`config.mk`:
```
export PLATFORM = asap7
export DESIGN_NAME = branch_predictor_table
export DESIGN_NICKNAME = d
export VERILOG_FILES = /design/src/rtl/branch_predictor_table.sv
export SDC_FILE = /design/constraint.sdc
export NUM_CORES = 1
export LEC_CHECK = 0
export BUFFER_PORTS_ARGS = -buffer_cell BUFx2_ASAP7_75t_R
export CELL_PAD_IN_SITES_DETAIL_PLACEMENT = 1
export CELL_PAD_IN_SITES_GLOBAL_PLACEMENT = 1
export CORE_ASPECT_RATIO = 1.75
export CORE_MARGIN = 1
export CORE_UTILIZATION = 50
export CORNER = TC
export DETAILED_ROUTE_END_ITERATION = 7
export PLACE_DENSITY_LB_ADDON = 0.1
export SETUP_SLACK_MARGIN = 2.0
export SLEW_MARGIN = 30
export SYNTH_ARGS = -nofsm -noshare
export SYNTH_HDL_FRONTEND = slang
export SYNTH_HIERARCHICAL = 1
export SYNTH_MINIMUM_KEEP_SIZE = 0
export SYNTH_SLANG_ARGS = --single-unit
```
`constraint.sdc`:
```
# times in ps, capacitances in fF
create_clock -name clk -period 740 [get_ports clk]
set_clock_uncertainty 5 [all_clocks]
set_input_delay 37 -clock clk [delete_from_list [all_inputs] [get_ports clk]]
set_output_delay 37 -clock clk [all_outputs]
set_load 5 [all_outputs]
```
`src/rtl/branch_predictor_table.sv`:
```
// Branch direction predictor: a table of saturating counters with optional gshare
// indexing, resolution-time training and a saturating misprediction counter.

module bpt_counter #(
    parameter int CNT_W = 2
) (
    input  logic             clk,
    input  logic             rst,
    input  logic             inc,
    input  logic             dec,
    output logic [CNT_W-1:0] value
);
    localparam logic [CNT_W-1:0] MAX  = '1;
    localparam logic [CNT_W-1:0] ONE  = CNT_W'(1);
    localparam logic [CNT_W-1:0] WEAK = MAX >> 1;

    always_ff @(posedge clk) begin
        if (rst)
            value <= WEAK;
        else if (inc && value != MAX)
            value <= value + ONE;
        else if (dec && value != '0)
            value <= value - ONE;
    end
endmodule

module branch_predictor_table #(
    parameter int IDX_W  = 4,
    parameter int CNT_W  = 2,
    parameter int HIST_W = 4,
    parameter bit GSHARE = 1'b1
) (
    input  logic             clk,
    input  logic             rst,
    input  logic             req_valid,
    input  logic [IDX_W-1:0] req_pc,
    output logic             pred_valid,
    output logic             pred_taken,
    output logic [IDX_W-1:0] pred_idx,
    input  logic             upd_valid,
    input  logic [IDX_W-1:0] upd_idx,
    input  logic             upd_taken,
    input  logic             upd_pred,
    output logic [15:0]      mispred_cnt
);
    localparam int DEPTH = 1 << IDX_W;

    typedef struct packed {
        logic             taken;
        logic [IDX_W-1:0] idx;
    } pred_t;

    logic [DEPTH-1:0][CNT_W-1:0] ctr;
    logic [HIST_W-1:0]           hist;
    logic [HIST_W-1:0]           hist_nxt;
    logic [IDX_W-1:0]            idx;
    pred_t                       pred_q;
    logic [15:0]                 mis_q;

    // History is zero-extended into the low index bits before the xor.
    generate
        if (GSHARE) begin : g_gshare
            assign idx = req_pc ^ IDX_W'(hist);
        end else begin : g_bimodal
            assign idx = req_pc;
        end

        if (HIST_W == 1) begin : g_h1
            assign hist_nxt = upd_taken;
        end else begin : g_hn
            assign hist_nxt = {hist[HIST_W-2:0], upd_taken};
        end

        for (genvar i = 0; i < DEPTH; i++) begin : g_ent
            logic hit;
            assign hit = upd_valid && (upd_idx == IDX_W'(i));
            bpt_counter #(.CNT_W(CNT_W)) u_ctr (
                .clk  (clk),
                .rst  (rst),
                .inc  (hit && upd_taken),
                .dec  (hit && !upd_taken),
                .value(ctr[i])
            );
        end
    endgenerate

    // Table read is combinational, so a same-cycle update is not visible here.
    always_ff @(posedge clk) begin
        if (rst) begin
            pred_valid <= 1'b0;
            pred_q     <= '0;
        end else begin
            pred_valid <= req_valid;
            if (req_valid) begin
                pred_q.idx   <= idx;
                pred_q.taken <= ctr[idx][CNT_W-1];
            end
        end
    end

    always_ff @(posedge clk) begin
        if (rst)
            hist <= '0;
        else if (upd_valid)
            hist <= hist_nxt;
    end

    always_ff @(posedge clk) begin
        if (rst)
            mis_q <= '0;
        else if (upd_valid && (upd_taken != upd_pred) && (mis_q != 16'hFFFF))
            mis_q <= mis_q + 16'd1;
    end

    assign pred_taken  = pred_q.taken;
    assign pred_idx    = pred_q.idx;
    assign mispred_cnt = mis_q;
endmodule

```
==> reports/qor.csv, run 1 <==
stage,metric,value,unit
status,outcome,completed,
place,GPL Wtd Cong,0.559,
global_route,largest net degree at the start of global routing,37,
clock_network,"Setup Fix Bufs, Post-CTS",0,
clock_network,root buf cell,BUFx4,
power_and_ir_drop,Logic pwr share,0.111,
routing,via-per-instance ratio,6.34,
hold_path,hold crit path type,in -> reg,
sta,max_slew headroom,0.477,
synth,Synth top cells by count,"58 x DFFHQNx1, 56 x AO21x1, 49 x INVx1",
floorplan,placeable core area,93.2,µm²
layout,share of cells above drive strength 1,0.384,
global_route,first-pass GRT wire length,1580,µm
sta,final setup fails,0,
power_and_ir_drop,peak supply drop,0.000841,V
power_and_ir_drop,switching pwr,51.4,µW
sta,final worst-path cycle share,0.417,
layout,Final Net Count,452,
clock_network,H-tree levels,3,
power_and_ir_drop,switching fraction of total power,0.237,
synth,YS warnings,48,
worst_setup_path,startpoint types,register,
worst_setup_path,CP max FO,5,
worst_setup_path,CP max-delay cell,DFFHQNx1,
worst_setup_path,crit-path max cell delay,68,ps
routing,total number of vias,3405,
clock_network,maximum clock insertion buffer count,2,
synth,synthesized area,48.2,µm²
layout,FILL cells,736,
floorplan,Starting Density,0.517,
routing,starting DRC count in detailed routing,40,
routing,Pre-antenna DRT Iters,3,
synth,Yosys cell types,29,
place,input/output buffers,35,
synth,most frequent cell after synthesis,DFFHQNx1,
sta,RSZ-0062 raised after global routing,no,
synth,Post-Syn Nets,414,
synth,post-synth top area share,0.351,
clock_network,worst-skew pair later-pin latency,63,ps
sta,Tmin final,308,ps
global_route,total track usage,0.0891,
floorplan,overall die height,15.0,µm
worst_setup_path,type of the worst setup path,reg -> reg,
layout,Final Util,0.593,
clock_network,Clock Sinks,58,
sta,"Slew Viols, Final",0,
routing,DR WL/cell,1.84,µm
synth,post-synthesis average cell area,0.121,µm²
power_and_ir_drop,clock group share of total power,0.438,
sta,f_max,3240,MHz
routing,number of remaining DRC errors,0,
worst_setup_path,Worst EP required,785,ps
layout,synthesis-to-layout area growth,14.5,%
power_and_ir_drop,leakage,52.6,nW
floorplan,die area,141,µm²
job,maxcap violations,0,
worst_setup_path,Crit path max-delay family,simple AND/OR/NAND/NOR gates,
synth,top post-synthesis cells by area,"DFFHQNx1 35%, AO21x1 10%, AND2x2 7.4%, AOI221x1 6.8%, INVx1 4.4%",
routing,final WL,986,µm
clock_network,Clock transition at path regs,21,ps
sta,setup TNS,0,ps
sta,Worst Tran Pin Value,167,ps
place,DP HPWL,777,µm
worst_setup_path,Worst EP arrival,353,ps
routing,Routed Antenna Nets,0,
clock_network,CTS resizes,0,
global_route,number of global-route vias before repair,3512,
synth,Yosys top cell by area,DFFHQNx1,
layout,antenna cell count,0,
worst_setup_path,WP buf/inv,0,
synth,asr flop ratio synth,0,
floorplan,# rows,47,
floorplan,DIE WIDTH,9.42,µm
clock_network,cts hold-fix bufs,0,
worst_setup_path,Worst setup EP type,register,
power_and_ir_drop,Sequential Power Share,0.451,
synth,Seq cells post-synth,58,
floorplan,io pins,36,
global_route,Overflow after GRT,0,
synth,post-synthesis instance total,400,
worst_setup_path,crit path cell chain,OR3x1 > OR4x1 > OR4x1 > OR3x1 > NAND2x1 > AND3x2,
clock_network,CTS Buf Count,9,
power_and_ir_drop,Int Power,165,µW
power_and_ir_drop,pwr/cell area,3930,nW/µm²
sta,Final Hold Vio Count,0,
synth,"Seq/Total Area, Yosys",0.351,
synth,top_reg_cell synth,DFFHQNx1,
clock_network,TritonCTS clock tree,built,
## power by group through the flow
stage,Clock (mW),Combinational (mW),Sequential [mW]
floorplan,0,0.0186,0.101
detailed placement,0,0.0240,0.102
global placement,0,0.0238,0.101
global route,0.0982,0.0251,0.0979
CTS,0.0953,0.0241,0.0979
finish,0.0950,0.0240,0.0978
## metal layers
metal  up-vias  track usage  routed length (µm)
M1        1423            -                   -
M2        1850        0.144                 321
M3         100        0.216                 584
M4          32       0.0307                  45
M5           0       0.0339                  34
M6           0            0                   0
M7           -            0                   0
## kinds of logic (layout without fill, tap and decap cells)
group / after synthesis / count (layout) / share of synthesized area
xor+xnor: 14 / 14 / 0.0472
simple gates: 118 / 118 / 0.223
flops: 58 / 58 / 0.351
buf+inv: 90 / 133 / 0.0974
compound gates: 120 / 120 / 0.281
## worst paths after layout
| check | startpoint | end | slack [ps] | cells after the start |
|---|---|---|---|---|
| setup reg to reg | mispred_cnt[4]$_SDFFE_PP0P_ | mispred_cnt[10]$_SDFFE_PP0P_ | 432 | 6 |
| hold reg to reg | mispred_cnt[15]$_SDFFE_PP0P_ | mispred_cnt[15]$_SDFFE_PP0P_ | 53 | 1 |
| hold / removal | req_valid | pred_valid$_SDFF_PP0_ | 8 | 2 |
| setup / recovery | mispred_cnt[4]$_SDFFE_PP0P_ | mispred_cnt[10]$_SDFFE_PP0P_ | 432 | 6 |
## final cells by class
class,count,area [µm²],share of cell area
Multi-Input combinational cell,252,26.6,0.482
Tap cell,94,2.74,0.0496
Timing Repair Buffer,35,2.55,0.0462
Clock inverter,1,0.0729,0.00132
Inverter,82,4.10,0.0742
Clock buffer,15,2.25,0.0407
Sequential cell,58,16.9,0.306
## per-stage QoR
step	total power [mW]	cell area [µm²]	setup slack [ps]	hold slack [ps]	cells
floorplan	0.120	48.2	444	26.7	400
CTS	0.217	55.2	433	7.32	537
finish	0.217	55.2	432	7.85	537
detailed placement	0.126	52.9	426	52.6	521
global route	0.221	55.2	426	5.75	537
global placement	0.125	52.9	429	53.0	521
## sequential cells by signal (all words and copies together), names as in the netlist
| register | cells |
|---|---|
| g_ent.u_ctr/value | 32 |
| pred_valid | 1 |
| pred_idx | 4 |
| hist | 4 |
| mispred_cnt | 16 |
| pred_taken | 1 |
## cell usage in the layout (no fill, tap or decap), types with 15 or more instances in the layout
| cell type | count |
|---|---|
| DFFHQNx1 | 58 |
| AO21x1 | 56 |
| INVx2 | 32 |
| AND2x2 | 41 |
| AOI21x1 | 17 |
| AOI221x1 | 16 |
| INVx1 | 49 |
| BUFx2 | 36 |
| AND3x1 | 15 |
| AO21x2 | 16 |
| OR3x1 | 16 |
Note: power is estimated with default switching activity, not from simulation.
==> inputs of run 2 (changes only) <==
--- a/config.mk
+++ b/config.mk
@@ -10,7 +10,7 @@
 export CELL_PAD_IN_SITES_GLOBAL_PLACEMENT = 1
 export CORE_ASPECT_RATIO = 1.75
 export CORE_MARGIN = 1
-export CORE_UTILIZATION = 50
+export CORE_UTILIZATION = 42
 export CORNER = TC
 export DETAILED_ROUTE_END_ITERATION = 7
 export PLACE_DENSITY_LB_ADDON = 0.1
==> constraint.sdc (replaced) <==
# times in ps, capacitances in fF
create_clock -name clk -period 280 [get_ports clk]
set_clock_uncertainty 5 [all_clocks]
set_input_delay 14 -clock clk [delete_from_list [all_inputs] [get_ports clk]]
set_output_delay 14 -clock clk [all_outputs]
set_load 5 [all_outputs]
==> reports/qor.csv, run 2 (same netlist as run 1, synthesis figures left out) <==
stage,metric,value,unit
status,outcome,"finished, violations left",
status,failing checks,setup timing,
sta,max_slew headroom,0.636,
place,Cells after DPL,555,
routing,Pre-antenna DRT Iters,3,
layout,antenna cell count,0,
clock_network,CTS resizes,0,
worst_setup_path,Worst setup EP type,register,
routing,number of remaining DRC errors,0,
place,pre-CTS WS,-17.4,ps
layout,Post-Layout Cell Count,579,
floorplan,overall die height,16.2,µm
layout,share of cells above drive strength 1,0.425,
power_and_ir_drop,Sequential Power Share,0.446,
routing,starting DRC count in detailed routing,89,
floorplan,placeable core area,113,µm²
global_route,largest net degree at the start of global routing,36,
sta,Worst Tran Pin Value,116,ps
global_route,first-pass GRT wire length,1680,µm
sta,final hold slack,9.44,ps
sta,Tmin final,285,ps
layout,most frequent cells in the layout,"58 x DFFHQNx1, 56 x AO21x1, 49 x INVx1",
worst_setup_path,startpoint types,register,
place,Post-DP Area,55.3,µm²
place,GPL Wtd Cong,0.556,
layout,Final Cell Area,58.2,µm²
sta,final worst-path cycle share,1.02,
worst_setup_path,Worst EP arrival,330,ps
power_and_ir_drop,switching fraction of total power,0.239,
floorplan,Starting Density,0.427,
clock_network,TritonCTS clock tree,built,
place,input/output buffers,35,
global_route,Overflow after GRT,0,
global_route,total track usage,0.0816,
layout,Largest register FFs,32,
sta,f_max,3510,MHz
power_and_ir_drop,leakage,58.0,nW
clock_network,root buf cell,BUFx4,
routing,final WL,1040,µm
power_and_ir_drop,peak supply drop,0.00269,V
layout,Final Net Count,484,
clock_network,H-tree levels,3,
job,maxcap violations,0,
power_and_ir_drop,Int Power,440,µW
power_and_ir_drop,pwr/cell area,9930,nW/µm²
layout,largest register by flop count,g_ent.u_ctr/value,
layout,FILL cells,819,
sta,final setup fails,1,
routing,Routed Antenna Nets,0,
layout,"commonest non-fill, non-tap cell in the layout",DFFHQNx1,
routing,via-per-instance ratio,6.09,
sta,RSZ-0062 raised after global routing,yes,
sta,"Slew Viols, Final",0,
floorplan,io pins,36,
worst_setup_path,Worst EP required,326,ps
floorplan,DIE WIDTH,10.1,µm
clock_network,Clock Sinks,58,
layout,synthesis-to-layout area growth,20.8,%
sta,Final Hold Vio Count,0,
clock_network,Clock transition at path regs,21,ps
worst_setup_path,CP max FO,4,
hold_path,hold crit path type,in -> reg,
worst_setup_path,type of the worst setup path,reg -> reg,
sta,Setup WS post-layout,-4.52,ps
power_and_ir_drop,switching pwr,138,µW
global_route,number of global-route vias before repair,3710,
power_and_ir_drop,Logic pwr share,0.117,
clock_network,maximum clock insertion buffer count,2,
worst_setup_path,reg2reg setup slack,-5,ps
clock_network,worst-skew pair later-pin latency,62,ps
floorplan,die area,163,µm²
floorplan,# rows,52,
place,DP HPWL,820,µm
routing,DR WL/cell,1.79,µm
clock_network,CTS Buf Count,9,
routing,total number of vias,3528,
power_and_ir_drop,clock group share of total power,0.437,
==> run 2: changes by cell type in the layout (fill, tap and decap cells not counted), sizes merged <==
cell | previous run | this run
BUF | 50 | 82
==> run 2: final timing paths <==
check	start	endpoint	cells past startpoint
max	mispred_cnt[1]$_SDFFE_PP0P_	mispred_cnt[10]$_SDFFE_PP0P_	6
min reg2reg	g_ent[14].u_ctr/value[0]$_SDFFE_PP1P_	g_ent[14].u_ctr/value[1]$_SDFFE_PP0P_	1
max reg2reg	mispred_cnt[1]$_SDFFE_PP0P_	mispred_cnt[10]$_SDFFE_PP0P_	6
min	upd_taken	hist[0]$_SDFFE_PP0P_	3
==> run 2: critical path: stages (launching register included) <==
cell,delay [ps]
DFFHQNx1,56
OR3x1,38
OR4x1,49
OR4x1,46
OR3x1,36
NAND2x1,14
AND3x2,28
==> run 2: layer usage <==
layer | part of all wire | GRT usage | vias to the layer above | wire [µm]
M3 | 0.57 | 0.189 | 89 | 593
M5 | 0.041 | 0.0364 | 0 | 43
M2 | 0.34 | 0.145 | 1914 | 357
M6 | 0 | 0 | 0 | 0
M7 | 0 | 0 | - | 0
M4 | 0.042 | 0.0218 | 39 | 44
M1 | - | - | 1486 | -
==> run 2: area by class of cell <==
class | instances | area, µm² | share of cell area
clock inverter | 1 | 0.0729 | 0.00125
inverter | 82 | 4.10 | 0.0703
tap | 104 | 3.03 | 0.0521
sequential | 58 | 16.9 | 0.290
multi-input combinational | 252 | 26.6 | 0.457
timing repair buffer | 67 | 5.28 | 0.0906
clock buffer | 15 | 2.25 | 0.0385
==> run 2: metrics by stage <==
stage,utilization,setup TNS (ps),total power [mW]
3_5_place_dp,0.490,-33.8,0.335
5_1_grt,0.516,-36.0,0.593
3_3_place_gp,0.490,-16.8,0.334
4_1_cts,0.515,-15.9,0.582
6_report,0.516,-4.52,0.579
2_1_floorplan,-,-17.3,0.317
==> run 2: power by group through the flow <==
stage               Clock (mW)  Combinational (mW)  Sequential (mW)
floorplan                    0              0.0491            0.268
global placement             0              0.0665            0.268
detailed placement           0              0.0671            0.268
CTS                      0.256              0.0684            0.258
global route             0.263              0.0713            0.258
finish                   0.253              0.0679            0.258
==> run 2: what timing repair did <==
item | CTS | global route
endpoints found under the setup margin | 6 | 8
hold buffers | 5 | 0
setup buffers | 2 | 2
pin swaps | 6 | 5
endpoints found under the hold margin | 8 | 0
==> inputs of run 3 (changes only) <==
--- a/config.mk
+++ b/config.mk
@@ -6,14 +6,12 @@
 export NUM_CORES = 1
 export LEC_CHECK = 0
 export BUFFER_PORTS_ARGS = -buffer_cell BUFx2_ASAP7_75t_R
-export CELL_PAD_IN_SITES_DETAIL_PLACEMENT = 1
-export CELL_PAD_IN_SITES_GLOBAL_PLACEMENT = 1
 export CORE_ASPECT_RATIO = 1.75
 export CORE_MARGIN = 1
-export CORE_UTILIZATION = 42
+export CORE_UTILIZATION = 54
 export CORNER = TC
 export DETAILED_ROUTE_END_ITERATION = 7
-export PLACE_DENSITY_LB_ADDON = 0.1
+export PLACE_DENSITY = 0.78
 export SETUP_SLACK_MARGIN = 2.0
 export SLEW_MARGIN = 30
 export SYNTH_ARGS = -nofsm -noshare
==> reports/qor.csv, run 3 (same netlist as run 1, synthesis figures left out) <==
stage,metric,value,unit
status,outcome,"finished, violations left",
status,failing checks,setup timing,
sta,Final Hold Vio Count,0,
worst_setup_path,WP buf/inv,0,
routing,top layer in use,M5,
routing,M4 routed WL,50,µm
routing,Routed Antenna Nets,0,
clock_network,CTS Buf Count,9,
global_route,Overflow after GRT,0,
clock_network,Clock transition at path regs,20,ps
sta,f_max,3480,MHz
power_and_ir_drop,pwr/cell area,10000,nW/µm²
place,input/output buffers,35,
clock_network,TritonCTS clock tree,built,
worst_setup_path,CP max FO,4,
worst_setup_path,Worst setup EP type,register,
power_and_ir_drop,Final Total Pwr,580,µW
worst_setup_path,Worst EP arrival,332,ps
global_route,number of global-route vias before repair,3487,
layout,antenna cell count,0,
clock_network,root buf cell,BUFx4,
clock_network,H-tree levels,3,
sta,final setup fails,2,
routing,final WL,909,µm
sta,Setup WS post-layout,-7.29,ps
floorplan,# rows,45,
worst_setup_path,crit path cell chain,OR3x1 > OR4x1 > OR4x1 > OR3x1 > NAND2x1 > AND3x2,
sta,"Slew Viols, Final",0,
sta,final worst-path cycle share,1.03,
layout,Post-Layout Cell Count,565,
clock_network,maximum clock insertion buffer count,2,
job,maxcap violations,0,
sta,RSZ-0062 raised after global routing,yes,
place,Cells after DPL,540,
place,GPL Wtd Cong,0.540,
global_route,total track usage,0.0882,
layout,largest register by flop count,g_ent.u_ctr/value,
power_and_ir_drop,peak supply drop,0.00269,V
floorplan,io pins,36,
power_and_ir_drop,leakage,58.2,nW
hold_path,hold crit path type,in -> reg,
routing,number of remaining DRC errors,0,
layout,Final Net Count,484,
worst_setup_path,CP max-delay cell,DFFHQNx1,
floorplan,DIE WIDTH,9.14,µm
floorplan,Starting Density,0.561,
sta,Worst Tran Pin Value,135,ps
worst_setup_path,crit-path max cell delay,55,ps
routing,DR WL/cell,1.61,µm
sta,max_slew headroom,0.579,
worst_setup_path,Crit path max-delay family,simple AND/OR/NAND/NOR gates,
routing,via-per-instance ratio,6.28,
worst_setup_path,startpoint types,register,
routing,starting DRC count in detailed routing,44,
global_route,largest net degree at the start of global routing,36,
place,DP HPWL,709,µm
routing,Pre-antenna DRT Iters,2,
floorplan,die area,133,µm²
floorplan,placeable core area,85.9,µm²
place,Post-DP Area,54.8,µm²
routing,wire length on M2,312,µm
layout,share of cells above drive strength 1,0.425,
layout,Final Cell Area,57.9,µm²
layout,synthesis-to-layout area growth,20.1,%
layout,Largest register FFs,32,
routing,M3 Wirelength,520,µm
clock_network,Clock Sinks,58,
worst_setup_path,type of the worst setup path,reg -> reg,
worst_setup_path,Worst EP required,325,ps
layout,"commonest non-fill, non-tap cell in the layout",DFFHQNx1,
clock_network,worst-skew pair later-pin latency,62,ps
sta,Tmin final,287,ps
layout,most frequent cells in the layout,"58 x DFFHQNx1, 56 x AO21x1, 49 x INVx1",
routing,total number of vias,3547,
floorplan,overall die height,14.5,µm
worst_setup_path,reg2reg setup slack,-7,ps
global_route,first-pass GRT wire length,1510,µm
==> run 3: cell types whose count changed in the layout (fill, tap and decap cells not counted) <==
cell	delta
BUFx24	+1
BUFx2	-1
BUFx3	+1
BUFx10	-3
BUFx4f	+2
==> run 3: timing repair <==
action,4_1_cts,5_1_grt
hold endpoints to repair,8,0
setup buffers,3,2
hold buffers,4,0
resized for setup,0,0
pin swaps,2,5
setup endpoints to repair,6,6
gates cloned,0,0
==> run 3: report_power, final <==
group | internal [mW] | total [mW] | leakage (nW) | switching, mW
combinational | 0.0303 | 0.0671 | 42.3 | 0.0367
sequential | 0.253 | 0.258 | 12.7 | 0.00552
clock | 0.161 | 0.255 | 3.23 | 0.0938
==> run 3: worst paths after layout <==
path                                        startpoint                                   end  cells after the start
setup reg to reg           mispred_cnt[1]$_SDFFE_PP0P_          mispred_cnt[10]$_SDFFE_PP0P_                      6
hold reg to reg   g_ent[0].u_ctr/value[0]$_SDFFE_PP1P_  g_ent[0].u_ctr/value[1]$_SDFFE_PP0P_                      1
setup / recovery           mispred_cnt[1]$_SDFFE_PP0P_          mispred_cnt[10]$_SDFFE_PP0P_                      6
hold / removal                               upd_valid                  hist[3]$_SDFFE_PP0P_                      4
==> run 3: final cells by class <==
| cell class | count | area, µm² |
|---|---|---|
| sequential | 58 | 16.9 |
| inverter | 82 | 4.10 |
| clock inverter | 1 | 0.0729 |
| multi-input combinational | 252 | 26.6 |
| fill | 474 | 28.0 |
| clock buffer | 15 | 2.30 |
| timing repair buffer | 67 | 5.29 |
| tap | 90 | 2.62 |
==> run 3: layer usage <==
metal / vias up / track usage
M1: 1487 / -
M2: 1901 / 0.153
M3: 131 / 0.211
M4: 28 / 0.0257
M5: 0 / 0.0326
M6: 0 / 0
M7: - / 0
==> run 3: worst min-delay path: stages <==
cell,delay (ps)
BUFx2,13
BUFx2,20
INVx4,12
OA211x2,31
==> run 3: through the flow <==
step,setup WS [ps],TNS (ps),hold WS [ps],utilization
floorplan,-11.2,-17.3,3.71,-
global placement,-9.27,-9.60,52.6,0.638
detailed placement,-13.9,-25.5,52.0,0.638
CTS,-6.94,-7.88,7.26,0.672
global route,-16.1,-38.5,8.04,0.674
finish,-7.29,-7.41,10.3,0.674
